<file path="src/rtl/servo_pwm_decoder.sv">
// Servo PWM receiver: measures pulse high time and rising-to-rising period in clk_en ticks,
// decodes the pulse width into a direction code and reports loss of signal.
module servo_pwm_decoder #(
  parameter int CNT_BITS = 16,
  parameter int CW_LO    = 90,
  parameter int CW_HI    = 110,
  parameter int STOP_LO  = 140,
  parameter int STOP_HI  = 160,
  parameter int CCW_LO   = 190,
  parameter int CCW_HI   = 210,
  parameter int PER_LO   = 1900,
  parameter int PER_HI   = 2100,
  parameter int TIMEOUT  = 4000
) (
  input  logic                clk,
  input  logic                reset,
  input  logic                clk_en,
  input  logic                in,
  output logic [1:0]          dir,
  output logic [CNT_BITS-1:0] on_time,
  output logic [CNT_BITS-1:0] period,
  output logic                valid,
  output logic                lost
);

  typedef enum logic [1:0] {IDLE, HIGH, LOW} state_t;

  localparam logic [1:0] DIR_STOP    = 2'b00;
  localparam logic [1:0] DIR_CW      = 2'b01;
  localparam logic [1:0] DIR_CCW     = 2'b10;
  localparam logic [1:0] DIR_INVALID = 2'b11;

  localparam logic [CNT_BITS-1:0] CNT_MAX   = {CNT_BITS{1'b1}};
  localparam logic [CNT_BITS-1:0] CNT_ONE   = CNT_BITS'(1);
  localparam logic [CNT_BITS-1:0] TIMEOUT_C = CNT_BITS'(TIMEOUT);
  localparam logic [CNT_BITS-1:0] CW_LO_C   = CNT_BITS'(CW_LO);
  localparam logic [CNT_BITS-1:0] CW_HI_C   = CNT_BITS'(CW_HI);
  localparam logic [CNT_BITS-1:0] STOP_LO_C = CNT_BITS'(STOP_LO);
  localparam logic [CNT_BITS-1:0] STOP_HI_C = CNT_BITS'(STOP_HI);
  localparam logic [CNT_BITS-1:0] CCW_LO_C  = CNT_BITS'(CCW_LO);
  localparam logic [CNT_BITS-1:0] CCW_HI_C  = CNT_BITS'(CCW_HI);
  localparam logic [CNT_BITS-1:0] PER_LO_C  = CNT_BITS'(PER_LO);
  localparam logic [CNT_BITS-1:0] PER_HI_C  = CNT_BITS'(PER_HI);

  state_t              state, state_n;
  logic                sync_meta, sync_q, prev;
  logic [CNT_BITS-1:0] cnt, cnt_n, cnt_inc;
  logic [CNT_BITS-1:0] hi_cnt, hi_cnt_n;
  logic [CNT_BITS-1:0] on_time_n, period_n;
  logic [1:0]          dir_n;
  logic                valid_n, lost_n;
  logic                rise, fall, timeout;

  // Period gate first, then the first matching width window wins.
  function automatic logic [1:0] decode(input logic [CNT_BITS-1:0] hi,
                                        input logic [CNT_BITS-1:0] per);
    logic [1:0] code;
    code = DIR_INVALID;
    if (per >= PER_LO_C && per <= PER_HI_C) begin
      if (hi >= CW_LO_C && hi <= CW_HI_C)
        code = DIR_CW;
      else if (hi >= STOP_LO_C && hi <= STOP_HI_C)
        code = DIR_STOP;
      else if (hi >= CCW_LO_C && hi <= CCW_HI_C)
        code = DIR_CCW;
    end
    return code;
  endfunction

  always_ff @(posedge clk or posedge reset) begin
    if (reset) begin
      sync_meta <= 1'b0;
      sync_q    <= 1'b0;
    end else begin
      sync_meta <= in;
      sync_q    <= sync_meta;
    end
  end

  assign rise    = clk_en & sync_q & ~prev;
  assign fall    = clk_en & ~sync_q & prev;
  assign cnt_inc = (cnt == CNT_MAX) ? cnt : cnt + CNT_ONE;
  assign timeout = clk_en & (cnt_inc == TIMEOUT_C);

  // A timeout overrides any edge seen on the same tick, including a frame start in IDLE.
  always_comb begin
    state_n   = state;
    cnt_n     = cnt;
    hi_cnt_n  = hi_cnt;
    on_time_n = on_time;
    period_n  = period;
    dir_n     = dir;
    lost_n    = lost;
    valid_n   = 1'b0;
    if (timeout) begin
      state_n = IDLE;
      cnt_n   = '0;
      lost_n  = 1'b1;
      dir_n   = DIR_INVALID;
    end else if (clk_en) begin
      cnt_n = rise ? CNT_ONE : cnt_inc;
      case (state)
        IDLE: if (rise) state_n = HIGH;
        HIGH: if (fall) begin
          hi_cnt_n = cnt;
          state_n  = LOW;
        end
        LOW: if (rise) begin
          on_time_n = hi_cnt;
          period_n  = cnt;
          dir_n     = decode(hi_cnt, cnt);
          lost_n    = 1'b0;
          valid_n   = 1'b1;
          state_n   = HIGH;
        end
        default: state_n = IDLE;
      endcase
    end
  end

  always_ff @(posedge clk or posedge reset) begin
    if (reset) begin
      state   <= IDLE;
      cnt     <= '0;
      prev    <= 1'b0;
      hi_cnt  <= '0;
      on_time <= '0;
      period  <= '0;
      dir     <= DIR_INVALID;
      valid   <= 1'b0;
      lost    <= 1'b0;
    end else begin
      state   <= state_n;
      cnt     <= cnt_n;
      if (clk_en) prev <= sync_q;
      hi_cnt  <= hi_cnt_n;
      on_time <= on_time_n;
      period  <= period_n;
      dir     <= dir_n;
      valid   <= valid_n;
      lost    <= lost_n;
    end
  end

endmodule

</file>
<file path="config.mk">
export PLATFORM = ihp-sg13g2
export DESIGN_NAME = servo_pwm_decoder
export DESIGN_NICKNAME = d
export VERILOG_FILES = /design/src/rtl/servo_pwm_decoder.sv
export SDC_FILE = /design/constraint.sdc
export NUM_CORES = 1
export LEC_CHECK = 0
export BUFFER_PORTS_ARGS = -buffer_cell sg13g2_buf_2
export CORE_MARGIN = 20
export CORE_UTILIZATION = 45
export DETAILED_ROUTE_END_ITERATION = 8
export PLACE_DENSITY = 0.68
export SLEW_MARGIN = 20
export SYNTH_ARGS = -nofsm -noshare
export SYNTH_HDL_FRONTEND = slang
export SYNTH_SLANG_ARGS = --single-unit
</file>
<file path="constraint.sdc">
create_clock -name clk -period 1.48 [get_ports clk]
set_input_delay 0 -clock clk [delete_from_list [all_inputs] [get_ports clk]]
set_output_delay 0 -clock clk [all_outputs]
set_load 0.02 [all_outputs]
</file>
After elaboration in Yosys (flattened, before gate mapping)
Cells that the tools add are included.
{"block": "op_classes", "n_addsub": 1, "order_cmp": 8, "eq_ne": 6, "n_mux": 25, "n_bitwise": 8, "reduce_logical": 13}
{"operator": "$mux 16", "n": 4}
{"operator": "$ge 16x8->1 const B", "n": 2}
{"operator": "$le 16x8->1 const B", "n": 2}
{"operator": "$mux 2", "n": 11}
{"operator": "$add 16x1->16 const B", "n": 1}
{"operator": "$eq 16x12->1 const B", "n": 1}
{"operator": "$eq 16x16->1 const B", "n": 1}
{"operator": "$ge 16x11->1 const B", "n": 1}
{"operator": "$ge 16x7->1 const B", "n": 1}
{"operator": "$le 16x12->1 const B", "n": 1}
{"operator": "$le 16x7->1 const B", "n": 1}
{"operator": "$mux 1", "n": 9}
{"operator": "$reduce_and 4->1", "n": 2}
{"operator": "$reduce_and 3->1", "n": 2}
{"operator": "$reduce_bool 2->1", "n": 3}
{"operator": "$and 1x1->1", "n": 5}
{"operator": "$logic_and 1x1->1", "n": 4}
{"operator": "$pmux 2 s2", "n": 1}
{"operator": "$ne 3x1->1 const B", "n": 1}
{"operator": "$ne 3x3->1 const B", "n": 1}
{"operator": "$not 1->1", "n": 3}
{"operator": "$eq 2x1->1 const B", "n": 1}
{"operator": "$eq 2x2->1 const B", "n": 1}
{"operator": "$logic_not 2->1", "n": 1}
{"operator": "$reduce_or 2->1", "n": 1}
{"block": "totals", "ff_bits": 73, "input_bits": 4, "output_inout_bits": 36, "wordCells": 72}

Depth between registers and ports, before layout
Gate-level depths: netlist (run 1).
{"block": "depth", "ltp_word": 10, "mapped_depth": 9, "depth_no_buf": 6}

Worst setup path before layout (run 1)
OpenSTA, ideal clock, no wires.
{"block": "synth_timing", "path_kind": "reg2reg", "start": "register cnt[2]", "end": "register dir[0]", "setup_time_ns": 0.118, "arrival_time_ns": 1.237, "required_time_ns": 1.362, "path_slack_ns": 0.126, "stages_incl_launch_ff": 8, "n_path_buf": 1, "synth_period_minus_slack_ns": 1.354, "path_cell_list": "dfrbpq_1 buf_8 nand4_1 nor4_2 mux2_1 nor4_1 a21oi_1 mux2_1"}
{"block": "synth_via", "elab_chain_len": 7, "elab_cells_between_ends": 17, "cone_classes": "1 x add/sub; 2 x order compare; 2 x eq/ne; 6 x mux; 1 x bitwise; 5 x reduce/logical"}
{"element": "start, declared", "line": "47", "rtl": "logic [CNT_BITS-1:0] cnt, cnt_n, cnt_inc;"}
{"element": "start signal, assigned", "line": "134", "rtl": "cnt <= cnt_n;"}
{"element": "parallel branches: the longest is 7 deep, another holds $add 16x1->16"}
{"element": "end signal, assigned", "line": "139", "rtl": "dir <= dir_n;"}
{"element": "end, declared", "line": "19", "rtl": "output logic [1:0] dir,"}
Parallel ways; which one is timed is not known. The select of a mux whose other input is x is not followed.
A chain may end at the register's enable or synchronous reset.

Worst setup path after layout (run 1)
{"block": "layout_timing", "start": "register cnt[5]", "end": "register dir[0]"}
The elaborated chain is that of the path after synthesis.

==> flow_summary.toml, run 1 <==
[floorplan]
n_tap_cell = 0
ioPinCount = 40
rows = 30
die_area_sq_um = 25000
initial_core_util_pct = 47.0
chipHeight_um = 158
die_w_um = 158
core_sq_um = 13300

[logic_synthesis]
ys_top_cells_by_count = "73 x dfrbpq_1, 49 x mux2_1, 23 x o21ai_1"
ys_warn_count = 1
synth-seq-cells = 73
netlist_area_sq_um = 6260
yosys-top-cells-area = "dfrbpq_1 57%, mux2_1 14%, o21ai_1 3.3%"
yosys.area.top_type_share_pct = 57.1
synth_ff_type = "dfrbpq_1"
yosysMostFrequentCell = "dfrbpq_1"
ys_seq_area_share_pct = 57.1
yosysUniqueCellTypes = 29
synth_nets = 310
synth_area_per_cell_sq_um = 20.5
syn_inst = 306
synth_largest_area_cell = "dfrbpq_1"

[clock_tree]
cts.sinks = 73
worst_skew_pair.late_latency_ns = 0.33
cts_max_level = 4
clk_pin_slew_ns = 0.03
cts_tree = "built"
cts_buffers = 17
clock_path_buffers = 2
cts_root_buffer = "buf_4"

[power]
ir_drop_v = 0.0101
leakage_uw = 0.419
p_per_area_nw_per_um2 = 747

[worst_setup_path]
end_kind = "flip-flop"
start_kind = "flip-flop"
r2r_start = "cnt[5]"
critPathMaxFanout = 6
crit_type = "reg2reg"
crit_arrival_ns = 1.63
critPathRequiredTime_ns = 1.69
startpoint = "cnt[5]"

[sta]
drv_fanout = 1
tightest_slew_ns = 0.300
clock_skew_ns = 0.00318
timing.final.crit_share_pct = 96.0
achievable-frequency_mhz = 704
setup_violations = 0
fin_crit_ns = 1.42
fin_setup_tns_ns = 0
drv_slew = 0
slew_headroom_pct = 88.0
final_hold_viol_count = 0

[flow_run]
drv_cap = 0

[final_layout]
final_layout_size_suffix_gt1_share_pct = 17.4
diodes = 0
syn_to_final_growth_pct = 15.0
n_fill_cell = 750
layout.cells.non_filler = 403
nNetsFinal = 402

[place]
place.gp.congestion = 0.475
dp_hpwl_um = 7910
io_buffer_count = 39
dp.cells = 376

[min_path]
worstHoldPathType = "in2async"

[route]
routedWlPerCell_um = 26.3
drt_iter0_drc = 132
vias = 2499
viasPerCell = 6.20
drtAntennaViolNets = 0
wl_um = 10600
drtPass1Iterations = 4
drc = 0

[grt]
antenna_found_initial = 0
grt_util_all_layers_pct = 5.98
grt_max_degree = 17
grt_pass1_wl_um = 16600
first_global_vias = 2586
grt_overflow = 0

[outcome]
outcome = "complete, but fails checks"
violations = "fanout limit"
-- sequential cells by signal (all words and copies together) (netlist names) --
register / count
period: 16
cnt: 16
sync_meta: 1
valid: 1
sync_q: 1
on_time: 16
hi_cnt: 16
lost: 1
state: 2
prev: 1
dir: 2
-- power by group --
part           switching, uW  internal [uW]  total, uW
registers                166           3110       3280
clock network            526            827       1350
logic                    404            342        746
total                   1100           4280       5380
-- placed cells by master (no fill, tap or decap), drive strengths merged, types with 2 or more instances in the layout --
master / netlist / routed
a22oi: 8 / 8
inv: 17 / 24
a21oi: 16 / 16
nor2: 13 / 13
o21ai: 23 / 23
dlygate4sd3: 0 / 2
nor2b: 7 / 7
mux2: 49 / 49
and2: 5 / 5
a21o: 10 / 10
nand4: 9 / 9
nand2b: 10 / 10
nor3: 7 / 7
nor4: 6 / 6
buf: 18 / 106
nand3: 14 / 14
dfrbpq: 73 / 73
nand2: 16 / 16
-- what timing repair did --
item / CTS / global route
hold endpoints to repair: 2 / 0
hold buffers: 2 / 0
endpoints found under the setup margin: 0 / 4
gates resized for setup: 0 / 2
setup buffers: 0 / 1
-- through the flow --
stage                     util [%]  hold WS (ns)  setup WS [ns]  instance area [sq um]  power (uW)
after global routing          54.0        0.0325        -0.0216                   7200        5600
after CTS                     53.8        0.0207         0.0349                   7170        5410
after floorplan                  -        0.0322        0.00103                   6260        3850
final                         54.0        0.0280         0.0596                   7200        5380
after detailed placement      50.3        0.0916         0.0771                   6710        4050
after global placement        50.3        0.0914         0.0798                   6710        4040
-- path summary, 6_finish.rpt --
check                              end  slack, ns  cells after the start
setup / recovery                dir[0]       0.06                      6
hold / removal             on_time[12]       0.03                      2
setup reg to reg                dir[0]       0.06                      6
hold reg to reg                 sync_q       0.20                      0
max in group asynchronous         prev       1.01                      4
min in group clk             sync_meta       0.13                      2
-- worst max-delay path: stages (launching register included) --
cell and delay (ns):
dfrbpq_1 0.25, nand4_1 0.20, nor4_2 0.19, mux2_1 0.20, nor4_1 0.16, a21oi_1 0.13
mux2_1 0.16
-- cells by family after synthesis --
kind of cell	after synthesis	share of synthesized area (%)
buffers and inverters	35	5.97
XOR/XNOR	1	0.232
AND/OR/NAND/NOR	90	13.2
multiplexers	49	14.2
AO/OA/AOI/OAI	58	9.30
flip-flops	73	57.1
-- metal layers --
metal | GRT usage, % | wire [um]
Metal5 | 0 | 24
Metal4 | 0.0745 | 248
Metal3 | 9.92 | 4790
Metal2 | 14.4 | 5550
-- final cells by class --
class | count | area, sq um | area share [%]
sequential | 73 | 3580 | 49.7
clock buffer | 17 | 392 | 5.44
timing repair buffer | 91 | 769 | 10.7
multi-input combinational | 198 | 2330 | 32.4
inverter | 17 | 92.5 | 1.29
clock inverter | 7 | 38.1 | 0.529
(Power assumes the default switching activity.)
==> run 2, diff against run 1 <==
--- a/config.mk
+++ b/config.mk
@@ -6,7 +6,7 @@
 export NUM_CORES = 1
 export LEC_CHECK = 0
 export BUFFER_PORTS_ARGS = -buffer_cell sg13g2_buf_2
-export CORE_MARGIN = 20
+export CORE_ASPECT_RATIO = 1.4
 export CORE_UTILIZATION = 45
 export DETAILED_ROUTE_END_ITERATION = 8
 export PLACE_DENSITY = 0.68
==> flow_summary.toml, run 2 (same netlist as run 1, synthesis figures left out) <==
[route]
drt_iter0_drc = 119
route.metal4.wl_um = 303
dr_wl_metal3_um = 4050
vias = 2573
metal2_length_um = 6240
drtPass1Iterations = 4
drc = 0
viasPerCell = 6.26
wl_um = 10600
routedWlPerCell_um = 25.8
drtAntennaViolNets = 0

[floorplan]
initial_core_util_pct = 46.3
core_sq_um = 13500
chipHeight_um = 175
n_tap_cell = 0
die_w_um = 135
ioPinCount = 40
rows = 36
die_area_sq_um = 23500

[final_layout]
layout_common_cells = "73 x dfrbpq_1, 49 x mux2_1, 47 x buf_2"
final_layout_size_suffix_gt1_share_pct = 18.2
n_fill_cell = 730
diodes = 0
syn_to_final_growth_pct = 16.6
nNetsFinal = 410
final_common_cell = "dfrbpq_1"
utilization_pct = 54.0

[worst_setup_path]
critPathRequiredTime_ns = 1.70
critPathMaxFanout = 3
crit_type = "reg2reg"
end_kind = "flip-flop"
crit_arrival_ns = 1.62
r2r_start = "cnt[8]"
start_kind = "flip-flop"
startpoint = "cnt[8]"

[sta]
final_hold_viol_count = 0
slew_headroom_pct = 90.6
drv_fanout = 1
timing.final.crit_share_pct = 95.1
setup_violations = 0
setup_slack_ns = 0.0730
achievable-frequency_mhz = 711
drv_slew = 0
tightest_slew_ns = 0.237
clock_skew_ns = 0.00336
grt_setup_unrepaired = "true"
fin_crit_ns = 1.41

[grt]
grt_overflow = 0
grt_pass1_wl_um = 17000
grt_max_degree = 17
grt_util_all_layers_pct = 6.53
antenna_found_initial = 0
first_global_vias = 2612

[clock_tree]
cts_max_level = 4
cts_tree = "built"
clk_pin_slew_ns = 0.03
cts.sinks = 73
clock_path_buffers = 2
worst_skew_pair.late_latency_ns = 0.33
cts_buffers = 17
cts_root_buffer = "buf_4"

[power]
ir_drop_v = 0.00579
p_per_area_nw_per_um2 = 739
leakage_uw = 0.435

[outcome]
violations = "fanout limit"
outcome = "complete, but fails checks"

[place]
dpl_worst_slack_ns = 0.0361
dp_hpwl_um = 8010
place.gp.congestion = 0.453
io_buffer_count = 39

[flow_run]
drv_cap = 0

[min_path]
worstHoldPathType = "in2reg"
holdCritStartpoint = "in"
[run 2: cell types whose count changed in the layout (fill, tap and decap cells not counted), sizes merged]
cell / previous run / this run
buf: 106 / 113
dlygate4sd3: 2 / 3
[run 2: final cells by class]
type                    instances  area (sq um)  share of cell area (%)
flip-flops and latches         73          3580                    49.0
repair buffers                 99           869                    11.9
multi-input cells             198          2330                    31.9
inverters                      17          92.5                    1.27
clock inverters                 7          38.1                   0.522
clock buffers                  17           392                    5.37
[run 2: stage by stage]
stage	instances	hold WS [ns]	TNS, ns	instance area, sq um	total power (uW)
floorplan	306	0.0322	0	6260	3850
global placement	377	0.0910	0	6740	4030
detailed placement	378	0.0912	0	6740	4060
CTS	405	0.115	0	7220	5420
global route	411	0.115	-0.0726	7300	5620
finish	411	0.127	0	7300	5390
[run 2: worst paths after layout]
path                       slack (ns)        end  depth (start not counted)
min                              0.13  sync_meta                          2
max                              0.07     dir[0]                          7
max reg2reg                      0.07     dir[0]                          7
min in group asynchronous        0.38  hi_cnt[5]                          3
max in group asynchronous        0.48       prev                          6
min reg2reg                      0.20     sync_q                          0
[run 2: routing by layer]
layer | global-route usage (%) | part of all wire (%)
Metal5 | 0 | 0
Metal4 | 0.232 | 2.9
Metal3 | 9.10 | 38
Metal2 | 17.7 | 59
[run 2: repair_timing]
action	in CTS	in global routing
gates resized for setup	0	4
hold buffers	3	0
hold endpoints to repair	6	0
setup endpoints to repair	0	13
setup buffers	0	6
[run 2: power breakdown]
part | switching, uW | internal (uW) | total [uW]
Combinational | 410 | 350 | 760
Clock | 524 | 828 | 1350
Sequential | 170 | 3110 | 3280
[run 2: worst max-delay path, cell delays in order (launching register included)]
cell	delay, ns
dfrbpq_1	0.19
nand3_1	0.14
buf_1	0.13
nor4_2	0.18
mux2_1	0.21
nor4_1	0.19
a21oi_2	0.10
mux2_1	0.15
